[src/rtl/bridge_sched_pkg.sv]
// -----------------------------------------------------------------------------
// bridge_sched_pkg
//   Shared constants and types for the External-Bridge-to-Avalon read
//   scheduler. Every file of the scheduler imports this package.
//
//   ADDR_BITS    byte address width of the bridge
//   DATA_BITS    width of one read beat
//   LEN_BITS     width of the per-request beat count
//   NUM_CLIENTS  number of block-read requesters (fixed at 2)
//   BEAT_BYTES   address stride between consecutive beats
// -----------------------------------------------------------------------------
package bridge_sched_pkg;

   localparam int ADDR_BITS   = 26;
   localparam int DATA_BITS   = 128;
   localparam int LEN_BITS    = 10;
   localparam int NUM_CLIENTS = 2;
   localparam int BEAT_BYTES  = DATA_BITS / 8;

   typedef enum logic [1:0] {
      IDLE,
      ISSUE,
      STEP,
      DONE
   } sched_state_t;

   // Index of a requester; one bit is enough for two clients.
   typedef logic client_id_t;

   // One-hot client vector for a client index.
   function automatic logic [NUM_CLIENTS-1:0] client_onehot(input client_id_t id);
      client_onehot     = '0;
      client_onehot[id] = 1'b1;
   endfunction

endpackage

[src/rtl/bridge_read_scheduler_rr_pick2.sv]
// -----------------------------------------------------------------------------
// rr_pick2
//   Combinational two-way round-robin picker. With a single requester that
//   requester wins; with both requesting, the client that did not win last
//   time wins.
//
//   req    in   2   request per client
//   last   in   1   index of the previous winner
//   grant  out  2   one-hot winner, 0 when nobody requests
// -----------------------------------------------------------------------------
module rr_pick2
   import bridge_sched_pkg::*;
(
   input  logic [1:0] req,
   input  client_id_t last,
   output logic [1:0] grant
);

   // NOTE: every output of a combinational block gets a default first so that
   // no path through the block can leave it unassigned and infer a latch.
   always_comb begin
      grant = req;
      if (req == 2'b11) begin
         grant = last ? 2'b01 : 2'b10;
      end
   end

endmodule

[src/rtl/bridge_read_scheduler.sv]
// -----------------------------------------------------------------------------
// bridge_read_scheduler
//   Shares the single External-Bridge-to-Avalon read port between two
//   block-read requesters (fp_mac weight fetch and image-line fetch). Each
//   granted request reads c_len consecutive 128-bit beats starting at c_addr;
//   every beat is returned on rd_data with a one-cycle rd_valid pulse to the
//   owner, and c_done pulses together with the last beat.
//
//   Optional feature macro: BRIDGE_TIMEOUT_EN
//     defined   - an ack watchdog aborts a beat that waits TIMEOUT_CYC cycles;
//                 the request then finishes with c_done and c_err both high.
//     undefined - ISSUE waits for the ack indefinitely; c_err is always 0.
//
//   clk                    in   system clock
//   reset                  in   asynchronous, active-high
//   c_req                  in   level request per client, held until c_done
//   c_addr                 in   start byte address per client (16-byte aligned)
//   c_len                  in   beats to read per client
//   c_grant                out  one-hot owner of the bridge, 0 when idle
//   rd_valid               out  one-cycle pulse per returned beat, to owner
//   rd_data                out  registered beat data, valid with rd_valid
//   c_done                 out  one-cycle pulse when the owner's request ends
//   c_err                  out  qualifies c_done: request aborted by timeout
//   interface_address      out  bridge byte address
//   interface_byte_enable  out  all ones while interface_read is high
//   interface_read         out  bridge read strobe
//   interface_acknowledge  in   bridge ack, read data valid in the same cycle
//   interface_read_data    in   bridge read data
// -----------------------------------------------------------------------------
module bridge_read_scheduler
   import bridge_sched_pkg::*;
#(
   parameter int TIMEOUT_CYC = 1024
) (
   input  logic                                 clk,
   input  logic                                 reset,
   input  logic [NUM_CLIENTS-1:0]               c_req,
   input  logic [NUM_CLIENTS-1:0][ADDR_BITS-1:0] c_addr,
   input  logic [NUM_CLIENTS-1:0][LEN_BITS-1:0]  c_len,
   output logic [NUM_CLIENTS-1:0]               c_grant,
   output logic [NUM_CLIENTS-1:0]               rd_valid,
   output logic [DATA_BITS-1:0]                 rd_data,
   output logic [NUM_CLIENTS-1:0]               c_done,
   output logic                                 c_err,
   output logic [ADDR_BITS-1:0]                 interface_address,
   output logic [BEAT_BYTES-1:0]                interface_byte_enable,
   output logic                                 interface_read,
   input  logic                                 interface_acknowledge,
   input  logic [DATA_BITS-1:0]                 interface_read_data
);

   sched_state_t           state;
   sched_state_t           next_state;
   client_id_t             owner;
   client_id_t             rr_last;
   logic [LEN_BITS-1:0]    beats_left;
   logic [NUM_CLIENTS-1:0] pick;
   client_id_t             pick_id;
   logic                   beat_ack;
   logic                   last_beat;
   logic                   timeout_hit;

   rr_pick2 u_rr_pick2 (
      .req   (c_req),
      .last  (rr_last),
      .grant (pick)
   );

   assign pick_id = pick[1];

   // An ack only counts while the strobe is actually out on the bridge.
   assign beat_ack  = (state == ISSUE) && interface_read && interface_acknowledge;
   assign last_beat = (beats_left == LEN_BITS'(1));

   assign interface_byte_enable = {BEAT_BYTES{interface_read}};

`ifdef BRIDGE_TIMEOUT_EN
   localparam int TO_BITS = $clog2(TIMEOUT_CYC + 1);

   logic [TO_BITS-1:0] wait_cnt;
   logic               waiting;

   assign waiting     = (state == ISSUE) && interface_read && !interface_acknowledge;
   assign timeout_hit = waiting && (wait_cnt == TO_BITS'(TIMEOUT_CYC - 1));

   // Counts strobe cycles of the current beat; any ack or leaving ISSUE clears it.
   always_ff @(posedge clk or posedge reset) begin
      if (reset) begin
         wait_cnt <= '0;
      end else if (waiting) begin
         wait_cnt <= wait_cnt + 1'b1;
      end else begin
         wait_cnt <= '0;
      end
   end
`else
   logic cfg_unused;

   assign timeout_hit = 1'b0;
   assign cfg_unused  = (TIMEOUT_CYC > 0);
`endif

   // NOTE: sequential state is written with non-blocking assignments only, so
   // every flop samples the values from before the clock edge.
   always_ff @(posedge clk or posedge reset) begin
      if (reset) begin
         state <= IDLE;
      end else begin
         state <= next_state;
      end
   end

   always_comb begin
      next_state = state;
      unique case (state)
         IDLE: begin
            if (|c_req) begin
               next_state = (c_len[pick_id] == '0) ? DONE : ISSUE;
            end
         end
         ISSUE: begin
            if (beat_ack) begin
               next_state = last_beat ? DONE : STEP;
            end else if (timeout_hit) begin
               next_state = DONE;
            end
         end
         STEP: begin
            next_state = ISSUE;
         end
         DONE: begin
            // A zero-length request enters DONE without a pulse; it stays one
            // extra cycle to emit c_done before returning to IDLE.
            if (|c_done) begin
               next_state = IDLE;
            end
         end
         default: begin
            next_state = IDLE;
         end
      endcase
   end

   always_ff @(posedge clk or posedge reset) begin
      if (reset) begin
         owner             <= 1'b0;
         rr_last           <= 1'b1;
         beats_left        <= '0;
         c_grant           <= '0;
         rd_valid          <= '0;
         rd_data           <= '0;
         c_done            <= '0;
         c_err             <= 1'b0;
         interface_address <= '0;
         interface_read    <= 1'b0;
      end else begin
         rd_valid <= '0;
         c_done   <= '0;
         c_err    <= 1'b0;

         // The first ISSUE cycle after a grant is an address setup cycle; after
         // STEP the strobe returns at once, giving exactly one idle cycle
         // between beats.
         interface_read <= (next_state == ISSUE) && (state != IDLE);

         case (state)
            IDLE: begin
               if (|c_req) begin
                  owner             <= pick_id;
                  rr_last           <= pick_id;
                  c_grant           <= pick;
                  interface_address <= c_addr[pick_id];
                  beats_left        <= c_len[pick_id];
               end
            end
            ISSUE: begin
               if (beat_ack) begin
                  rd_data    <= interface_read_data;
                  rd_valid   <= client_onehot(owner);
                  beats_left <= beats_left - 1'b1;
                  if (last_beat) begin
                     c_done <= client_onehot(owner);
                  end
               end else if (timeout_hit) begin
                  c_done <= client_onehot(owner);
                  c_err  <= 1'b1;
               end
            end
            STEP: begin
               // Wraps modulo 2^ADDR_BITS by plain truncation.
               interface_address <= interface_address + ADDR_BITS'(BEAT_BYTES);
            end
            DONE: begin
               if (|c_done) begin
                  c_grant <= '0;
               end else begin
                  c_done <= client_onehot(owner);
               end
            end
            default: begin
            end
         endcase
      end
   end

endmodule

[config.mk]
export PLATFORM = asap7
export DESIGN_NAME = bridge_read_scheduler
export DESIGN_NICKNAME = d
export VERILOG_FILES = /design/src/rtl/bridge_sched_pkg.sv /design/src/rtl/bridge_read_scheduler_rr_pick2.sv /design/src/rtl/bridge_read_scheduler.sv
export SDC_FILE = /design/constraint.sdc
export NUM_CORES = 1
export LEC_CHECK = 0
export BUFFER_PORTS_ARGS = -buffer_cell BUFx2_ASAP7_75t_R
export CAP_MARGIN = 10
export CORE_MARGIN = 1.5
export CORE_UTILIZATION = 30
export CORNER = TC
export CTS_CLUSTER_SIZE = 20
export DETAILED_ROUTE_END_ITERATION = 8
export PLACE_DENSITY_LB_ADDON = 0.1
export SKIP_LAST_GASP = 1
export SLEW_MARGIN = 25
export SYNTH_ARGS = -nofsm -noshare
export SYNTH_HDL_FRONTEND = slang
export SYNTH_SLANG_ARGS = --single-unit
[constraint.sdc]
# times in ps, capacitances in fF
create_clock -name clk -period 870 [get_ports clk]
set_input_delay 174 -clock clk [delete_from_list [all_inputs] [get_ports clk]]
set_output_delay 174 -clock clk [all_outputs]
set_load 10 [all_outputs]
-- Word-level counts from Yosys, hierarchy flattened
Cells that the tools add are included.
- input port bits: 205
- logic and storage cells: 69
- flip-flop bits (word level): 175
- equality and inequality tests: 9
- reductions and logical operators: 17
- multiplexer cells: 28
- $add $sub $neg: 2
- order comparisons: 3
- operators by type and width (kind ; count):
    26-bit 2-to-1 mux ; 3
    26-bit case mux with 2 select lines ; 1
    10-bit 2-to-1 mux ; 4
    26-bit by 5-bit adder with 26-bit output (second input constant) ; 1
    2-bit 2-to-1 mux ; 13
    10-bit case mux with 2 select lines ; 1
    10-bit by 1-bit equality test with 1-bit output (second input constant) ; 1
    10-bit logical NOT ; 1
    10-bit by 1-bit subtractor with 10-bit output (second input constant) ; 1
    2-bit case mux with 2 select lines ; 2
    2-bit case mux with 4 select lines ; 1
    2-bit nonzero test ; 4
    2-bit equality test (second input constant) ; 3
    2-bit inequality test (second input constant) ; 3
    2-bit AND reduction ; 3
    3-bit AND reduction ; 2
    2-bit by 1-bit equality test with 1-bit output (second input constant) ; 2
    1-bit logical AND ; 4
    1-bit by 2-bit < comparator with 1-bit output (second input constant) ; 2
    2-bit OR reduction ; 2
    2-bit logical NOT ; 1
    1-bit 2-to-1 mux ; 2
    1-bit demux with 1-bit select ; 1
    1-bit greater-or-equal comparator (second input constant) ; 1

-- Longest topological paths before layout
Gate-level depths: netlist (run 1).
- word-level depth: 10
- depth in mapped cells: 7
- mapped depth without buffers: 5

-- Hierarchy
A second synthesis (run 1) with hierarchy kept.
- cell total of the unflattened synthesis: 952
- area, all modules: 130.914 µm²
- by module, submodules not included (module ; cells an instance ; seq. area each (µm²) ; area each (µm²) ; times used):
    bridge_read_scheduler ; 949 ; 66.339 ; 130.637 ; 1
    rr_pick2 ; 3 ; 0.000 ; 0.277 ; 1

-- Worst setup path before layout (run 1)
Ideal clock, no wire load.
- path kind: register to output
- from: reg interface_read
- to: out interface_byte_enable[0]
- path slack: 488.8 ps
- required time: 696.0 ps
- cell stages (with the launch flop): 3
- arrival time: 207.2 ps
- cell sequence: DFFASRHQNx1 INVx1 BUFx2
- RTL lines (item ; line ; RTL):
    start, declared ; bridge_read_scheduler.sv:47 ; output logic interface_read,
    start signal, assigned ; bridge_read_scheduler.sv:164 ; interface_read <= (next_state == ISSUE) && (state != IDLE);
    end, declared ; bridge_read_scheduler.sv:46 ; output logic [BEAT_BYTES-1:0] interface_byte_enable,
No word-level cell between the ends.

-- Final worst setup path (run 1)
- from: reg state[0]
- to: reg rd_data[48]
- longest elaborated chain between the ends: 4
- RTL lines (item ; line ; RTL):
    start, declared ; bridge_read_scheduler.sv:52 ; sched_state_t state;
    start signal, assigned ; bridge_read_scheduler.sv:109 ; state <= next_state;
    2-bit by 1-bit equality test with 1-bit output * ; bridge_read_scheduler.sv:72, bridge_read_scheduler.sv:166 ;
    1-bit logical AND (2 in a row) ; bridge_read_scheduler.sv:72 ; assign beat_ack = (state == ISSUE) && interface_read && interface_acknowledge;
    2-bit AND reduction (no line) * ; n/a ;
    end signal, assigned ; bridge_read_scheduler.sv:178 ; rd_data <= interface_read_data;
    end, declared ; bridge_read_scheduler.sv:42 ; output logic [DATA_BITS-1:0] rd_data,
Mark *: on every way between the ends. The rest lies on a longest branch, timed or not.
A chain may end at the register's enable or synchronous reset.

==> results of run 1 <==
flip-flops by register name, indices dropped and copies added (netlist names):
register           flops
rd_data              128
interface_address     26
beats_left            10
c_done                 2
c_grant                2
rd_valid               2
state                  2
interface_read         1
owner                  1
rr_last                1
layout make-up:
| class | count | share of cell area (%) |
|---|---|---|
| Tap cell | 154 | 2.60 |
| Sequential cell | 175 | 38.4 |
| Inverter | 180 | 4.58 |
| Clock inverter | 6 | 0.287 |
| Timing Repair Buffer | 386 | 16.7 |
| Clock buffer | 26 | 2.82 |
| Tie cell | 176 | 4.45 |
| Multi-Input combinational cell | 526 | 30.2 |
kinds of logic (layout without fill, tap and decap cells):
family / count (synthesis) / after routing / synth area share [%]
simple gates: 266 / 266 / 18.2
compound gates: 260 / 260 / 21.6
buf+inv: 249 / 598 / 9.82
flops: 175 / 175 / 50.4
other cells: 2 / 176 / 0.0665
where the power goes:
group / switching [mW] / internal [mW] / leakage [nW]
Clock: 0.0911 / 0.117 / 7.74
Sequential: 0.0631 / 0.420 / 32.4
Combinational: 0.712 / 0.327 / 86.1
Total: 0.866 / 0.864 / 126
worst min-delay path by stage:
stage / startpoint / to / slack, ps / cells after the start
4_1_cts: owner$_DFFE_PP0P_ / rd_valid[1]$_DFF_PP0_ / 62 / 1
2_1_floorplan: owner$_DFFE_PP0P_ / rd_valid[1]$_DFF_PP0_ / 61 / 1
5_1_grt: owner$_DFFE_PP0P_ / rd_valid[1]$_DFF_PP0_ / 65 / 1
3_5_place_dp: owner$_DFFE_PP0P_ / rd_valid[1]$_DFF_PP0_ / 67 / 1
6_report: owner$_DFFE_PP0P_ / rd_valid[1]$_DFF_PP0_ / 60 / 1
3_3_place_gp: owner$_DFFE_PP0P_ / rd_valid[1]$_DFF_PP0_ / 65 / 1
per-stage QoR:
step / util [%] / area, um^2 / power, mW / setup WS [ps] / instances
2_1_floorplan: - / 139 / 1.33 / 31.0 / 1126
3_3_place_gp: 38.5 / 167 / 1.53 / 329 / 1596
3_5_place_dp: 38.5 / 167 / 1.53 / 326 / 1596
4_1_cts: 39.7 / 172 / 1.74 / 336 / 1628
5_1_grt: 39.8 / 173 / 1.79 / 275 / 1629
6_report: 39.8 / 173 / 1.73 / 301 / 1629
layer usage:
metal | track usage, % | vias to the layer above
M1 | - | 3902
M2 | 19.2 | 5881
M3 | 14.6 | 704
M4 | 4.85 | 228
M5 | 3.75 | 0
M6 | 0 | 0
M7 | 0 | -
worst reg2reg max path, delay by kind of cell (launching register included):
kind / cells / stage delay (ps)
buf+inv: 3 / 174
compound gates: 1 / 77
flops: 1 / 109
simple gates: 2 / 203
synthesized netlist by cell type, drive strengths merged (11+ instances only):
library cell	number	area, um^2
DFFASRHQN	175	66.3
OA21	146	14.9
OR3	18	1.57
INV	180	7.87
OA211	24	2.80
AO32	14	1.63
OAI21	11	1.28
AND2	34	2.97
NAND2	25	2.19
OR2	132	11.5
BUF	69	5.06
NOR2	12	1.05
AND3	14	1.22
AO21	31	2.71
OR4	18	1.84
==> impl_metrics.toml, run 1 <==
[synthesis]
ys.flop_type = "DFFASRHQNx1"
yosysSeqAreaShare_pct = 50.4
synth_area_per_cell_um2 = 0.138
synth_warnings = 1
synth_cell_types = 34
ys_ff_latch = 175
postSynthCellCount = 952
async_flop_share_pct = 100
syn_area_um2 = 132

[power]
power_density_nw_per_um2 = 10000
p_leak_nw = 126
ir_drop_mv = 3.00

[floorplanning]
pin_count = 383
die_x_um = 23.9
fp-row-count = 77
die_area_um2 = 573
core_um2 = 434
die_h_um = 23.9
initial_core_util_pct = 30.3

[placed_design]
gp_congestion = 0.539
hpwl_um = 3050
port_buffers = 381

[worst_setup_path]
crit_buf_inv = 3
worstReg2RegStart = "state[0]$_DFF_PP0_"
worstPathArrival_ps = 649
path_cells = "INVx1 -> NAND2x1 -> NOR2x1 -> BUFx6f -> BUFx24 -> OA21x2"
cp_max_fo = 62
reg2reg_to = "rd_data[48]$_DFFE_PP0P_"
path_depth = 6
max_stage_delay_ps = 109
cp.required_ps = 950
endpoint = "rd_data[48]$_DFFE_PP0P_"
worstSetupPathType = "reg -> reg"
setup.worst_path.start_class = "flip-flop"
cpMaxStageDelayCell = "DFFASRHQNx1"
rrSetupSlack_ps = 301
endpoint_kind = "flip-flop"
rr_worst_depth = 6
crit_path_start = "state[0]$_DFF_PP0_"
critPathTopFamily = "simple AND/OR/NAND/NOR gates"

[timing]
finalCriticalPeriod_ps = 569
worst_pin_slew_ps = 249
fin_crit_sh_pct = 65.4
rsz0062_at_grt = "false"
fmax_mhz = 1760
finalHoldViolations = 0
setup_tns_ps = 0
hold-worst-slack_ps = 60.4
setup_viol = 0
drv_slew = 0
clock-skew-final_ps = 6.01
relSlewSlack_pct = 22.1

[final_layout]
syn2layout_area_growth_pct = 31.3
diodes = 0
nFillCells = 2338
layout_commonest_cell = "BUFx2"
multiInputGateArea_um2 = 52.3
layout-drive-gt1-share_pct = 51.5
layout.nets = 1667
most-common-layout-cells = "BUFx2, INVx1, DFFASRHQNx1, TIEHIx1, OA21x2"
layout.area.seq_um2 = 66.3

[global_routing]
overflow = 0
grt_first_pass_wirelength_um = 6060
grt_max_degree = 131
track_usage_pct = 8.49
grt_pass1_vias = 9589

[route]
drt-m2-wl_um = 1580
ant_nets = 0
dr.pass1.iters = 4
wirelength_um = 4110
vias = 10700
drt_iter0_drc = 282
top_layer = "M5"
drc = 0
wl_m4_um = 533
via_per_inst = 6.58
dr_wl_m3_um = 1710
wl_per_cell_um = 2.52

[clocking]
path_clk_slew_ps = 17
clockBufferDepth = 2
cts_hold_buf = 0
cts_made_buffers = 17
cts_setup_buffers = 0
cts_sinks = 175
cts_tree = "built"
htreeDepth = 4
clockRootBuffer = "BUFx4"
ctsResizeCount = 0
clk_latency_ps = 88

[outcome]
outcome = "complete, no violations"

[hold_path]
hp-class = "reg -> reg"

[run]
max_cap_viol_count = 0
Note: power is estimated with default switching activity, not from simulation.
==> inputs of run 2 (changes only) <==
- clock period: 870 -> 488 ps (I/O delays scaled with it)
==> impl_metrics.toml, run 2 (same netlist as run 1, synthesis figures left out) <==
[outcome]
outcome = "complete, no violations"

[route]
drc = 0
vias = 10500
dr.pass1.iters = 4
wirelength_um = 4130
drt_iter0_drc = 299
wl_per_cell_um = 2.53
ant_nets = 0
via_per_inst = 6.44

[power]
p_total_mw = 3.09
p_leak_nw = 126
power_density_nw_per_um2 = 17800
ir_drop_mv = 6.27

[worst_setup_path]
cp.required_ps = 559
worstReg2RegStart = "state[1]$_DFF_PP0_"
max_stage_delay_ps = 92
worstPathArrival_ps = 464
rrSetupSlack_ps = 95
cp_max_fo = 72
endpoint = "rd_data[70]$_DFFE_PP0P_"
reg2reg_to = "rd_data[70]$_DFFE_PP0P_"
path_cells = "INVx1 -> OR4x1 -> BUFx3 -> OR2x2 -> OA21x2"
rr_worst_depth = 5
endpoint_kind = "flip-flop"
crit_path_start = "state[1]$_DFF_PP0_"
cpMaxStageDelayCell = "DFFASRHQNx1"
setup.worst_path.start_class = "flip-flop"
worstSetupPathType = "reg -> reg"

[global_routing]
grt_max_degree = 84
globalRoutem4Util_pct = 5.70
grt_pass1_vias = 9678
use_m3_pct = 15.4
track_usage_pct = 8.63
overflow = 0
grt_first_pass_wirelength_um = 6060
grt-busiest-layer = "M2"
gr-usage-m2_pct = 18.3

[clocking]
cts_hold_buf = 0
clk_latency_ps = 92
cts_made_buffers = 17
clockRootBuffer = "BUFx4"
path_clk_slew_ps = 19
cts_setup_buffers = 0
ctsResizeCount = 0
clockBufferDepth = 2
cts_tree = "built"
htreeDepth = 4
cts_sinks = 175

[floorplanning]
fp-row-count = 77
die_area_um2 = 573
die_h_um = 23.9
core_um2 = 434
initial_core_util_pct = 30.3
pin_count = 383
die_x_um = 23.9

[placed_design]
port_buffers = 381
hpwl_um = 3130
gp_congestion = 0.532

[timing]
fmax_mhz = 2540
finalCriticalPeriod_ps = 393
clock-skew-final_ps = 5.66
relSlewSlack_pct = 29.7
setup_tns_ps = 0
setup_viol = 0
worst_pin_slew_ps = 225
rsz0062_at_grt = "false"
drv_slew = 0
finalHoldViolations = 0
fin_crit_sh_pct = 80.6

[hold_path]
hp-class = "in -> async"

[final_layout]
largest_reg_flops = 128
nFillCells = 2391
layout_commonest_cell = "BUFx2"
top_regs = "rd_data x128, interface_address x26, beats_left x10"
most-common-layout-cells = "BUFx2, INVx1, DFFASRHQNx1, TIEHIx1, OA21x2"
top_register = "rd_data"
syn2layout_area_growth_pct = 31.6
layout-drive-gt1-share_pct = 51.7
diodes = 0
layout.nets = 1674

[run]
max_cap_viol_count = 0
## run 2: changes by cell type in the layout (fill, tap and decap cells not counted), sizes merged
cell	delta
CKINVDC	+1
BUF	+7
INV	-2
## run 2: per-stage QoR
| step | instance area, um^2 | hold slack, ps | setup WS (ps) | utilization (%) | instances |
|---|---|---|---|---|---|
| after global routing | 173 | 17.8 | 81.9 | 39.9 | 1635 |
| after detailed placement | 168 | 65.2 | 110 | 38.6 | 1604 |
| after floorplan | 139 | 60.5 | 56.7 | - | 1126 |
| after CTS | 173 | 30.4 | 108 | 39.9 | 1635 |
| after global placement | 168 | 65.7 | 116 | 38.6 | 1604 |
| final | 173 | 25.2 | 94.8 | 39.9 | 1635 |
## run 2: power by group
| part | switching [mW] | leakage (nW) | internal (mW) |
|---|---|---|---|
| sequential | 0.112 | 32.4 | 0.749 |
| combinational | 1.27 | 85.9 | 0.582 |
| clock | 0.165 | 7.59 | 0.204 |
| total | 1.55 | 126 | 1.54 |
## run 2: worst max-delay path, delay by kind of cell (launching register included)
kind | cells | cell delay (ps)
buffers and inverters | 2 | 126
AO/OA/AOI/OAI | 1 | 22
AND/OR/NAND/NOR | 2 | 86
flip-flops | 1 | 92
## run 2: worst min path at each step
stage	from	endpoint	slack [ps]	depth (start not counted)
after detailed placement	beats_left[9]$_DFFE_PP0P_	beats_left[9]$_DFFE_PP0P_	65	1
final	reset	rd_data[55]$_DFFE_PP0P_	25	2
after CTS	reset	rd_data[55]$_DFFE_PP0P_	30	2
after global placement	beats_left[9]$_DFFE_PP0P_	beats_left[9]$_DFFE_PP0P_	66	1
after global routing	reset	rd_data[55]$_DFFE_PP0P_	18	2
after floorplan	owner$_DFFE_PP0P_	rd_valid[1]$_DFF_PP0_	61	1
## run 2: routing by layer
metal | up-vias | share of wire (%) | wire [um]
M1 | 3915 | - | -
M2 | 5743 | 38 | 1580
M3 | 646 | 44 | 1810
M4 | 222 | 12 | 495
M5 | 0 | 6.0 | 247
M6 | 0 | 0 | 0
M7 | - | 0 | 0
## run 2: layout make-up
class / count / area [um^2] / area share [%]
timing repair buffer: 393 / 29.0 / 16.7
tap: 154 / 4.49 / 2.59
inverter: 180 / 7.93 / 4.58
multi-input combinational: 526 / 52.3 / 30.2
sequential: 175 / 66.3 / 38.3
tie: 176 / 7.70 / 4.44
clock inverter: 5 / 0.685 / 0.396
clock buffer: 26 / 4.78 / 2.76
==> inputs of run 3 (changes only) <==
- clock period: 488 -> 341 ps (I/O delays scaled with it)
==> impl_metrics.toml, run 3 (same netlist as run 1, synthesis figures left out) <==
[outcome]
outcome = "complete, no violations"

[power]
p_clk_share_pct = 11.3
sw_frac_of_total_pct = 49.9
power_density_nw_per_um2 = 25300
internal_power_mw = 2.22
power.switching_mw = 2.21
seqPwrFrac_pct = 27.1
ir_drop_mv = 7.84
p_comb_share_pct = 61.6
p_total_mw = 4.43
p_leak_nw = 129

[route]
vias = 10700
wirelength_um = 4100
via_per_inst = 6.47
wl_per_cell_um = 2.47
drc = 0
dr.pass1.iters = 3
drt_iter0_drc = 224
ant_nets = 0

[timing]
finalCriticalPeriod_ps = 322
rsz0062_at_grt = "false"
clock-skew-final_ps = 6.83
setup_viol = 0
worst_pin_slew_ps = 129
drv_slew = 0
fin_crit_sh_pct = 94.5
finalHoldViolations = 0
setup_tns_ps = 0
fmax_mhz = 3100
relSlewSlack_pct = 59.8
fin_ws_ps = 18.7

[floorplanning]
initial_core_util_pct = 30.3
core_um2 = 434
fp-row-count = 77
die_area_um2 = 573
pin_count = 383
die_h_um = 23.9
die_x_um = 23.9

[global_routing]
grt_pass1_vias = 9667
grt_max_degree = 64
track_usage_pct = 8.48
overflow = 0
grt_first_pass_wirelength_um = 6050

[run]
max_cap_viol_count = 0

[clocking]
cts_setup_buffers = 0
clockRootBuffer = "BUFx4"
htreeDepth = 4
clk_latency_ps = 88
ctsResizeCount = 0
cts_tree = "built"
cts_made_buffers = 17
path_clk_slew_ps = 16
clockBufferDepth = 2
cts_sinks = 175

[final_layout]
largest_reg_flops = 128
top_register = "rd_data"
syn2layout_area_growth_pct = 33.1
layout_commonest_cell = "BUFx2"
diodes = 0
nFillCells = 2328
top_regs = "rd_data x128, interface_address x26, beats_left x10"
fin_cells = 1657
layout-drive-gt1-share_pct = 52.4
layout.nets = 1697
most-common-layout-cells = "BUFx2, INVx1, DFFASRHQNx1, TIEHIx1, OA21x2"

[worst_setup_path]
endpoint_kind = "output port"
crit_path_start = "interface_read$_DFF_PP0_"
worstSetupPathType = "reg -> out"
cp.required_ps = 273
worstReg2RegStart = "interface_address[6]$_DFFE_PP0P_"
setup.worst_path.start_class = "flip-flop"
cpMaxStageDelayCell = "DFFASRHQNx1"
worstPathArrival_ps = 254
max_stage_delay_ps = 64
cp_max_fo = 17
path_cells = "INVx1 -> BUFx3 -> BUFx2"

[placed_design]
place_ws_ps = 27.4
port_buffers = 381
gp_congestion = 0.542
hpwl_um = 3170
dp.cells = 1626

[hold_path]
hp-class = "in -> reg"
hp-start = "c_len[9]"
## run 3: changes by cell type in the layout (fill, tap and decap cells not counted), sizes merged
cell	before	now
CKINVDC	1	0
BUF	419	442
## run 3: final timing paths
kind / cells after the start / slack, ps / to
setup / recovery: 3 / 19 / interface_byte_enable[15]
hold / removal: 3 / 14 / state[1]$_DFF_PP0_
setup reg to reg: 5 / 20 / interface_address[24]$_DFFE_PP0P_
hold reg to reg: 1 / 65 / beats_left[9]$_DFFE_PP0P_
max in group asynchronous: 4 / 211 / rd_data[98]$_DFFE_PP0P_
min in group asynchronous: 3 / 14 / rd_data[96]$_DFFE_PP0P_
## run 3: final cells by class
class	count	area (um^2)	area share [%]
Tie cell	176	7.70	4.39
Inverter	180	7.93	4.53
Clock inverter	4	0.306	0.175
Sequential cell	175	66.3	37.9
Tap cell	154	4.49	2.56
Clock buffer	26	4.67	2.66
Timing Repair Buffer	416	31.5	18.0
Multi-Input combinational cell	526	52.3	29.8
## run 3: through the flow
step	util [%]	hold WS, ps	cell area (um^2)
after CTS	40.3	7.15	175
after floorplan	-	60.5	139
after global placement	39.2	64.1	170
after detailed placement	39.2	65.0	170
after global routing	40.3	3.51	175
final	40.3	13.8	175
## run 3: critical path: cells and delay by family (launching register included)
kind / cells / cell delay, ps
buf+inv: 3 / 99
flops: 1 / 64
## run 3: repair_timing
action,in CTS,in global routing
hold buffers,1,0
endpoints found under the setup margin,0,0
hold endpoints to repair,15,0
## run 3: power by group through the flow
stage	Sequential (mW)	Clock, mW	Combinational [mW]
finish	1.20	0.501	2.73
global route	1.22	0.530	2.84
CTS	1.20	0.513	2.76
detailed placement	1.22	0	2.75
global placement	1.22	0	2.75
floorplan	1.22	0	2.18
## run 3: routing by layer
metal	share of wire [%]	vias to the layer above	wire (um)	GRT usage (%)
M1	-	3960	-	-
M2	39	5846	1590	18.7
M3	44	680	1790	15.2
M4	11	225	457	4.44
M5	6.5	4	268	3.69
M6	0	0	0	0
M7	0	-	0	0
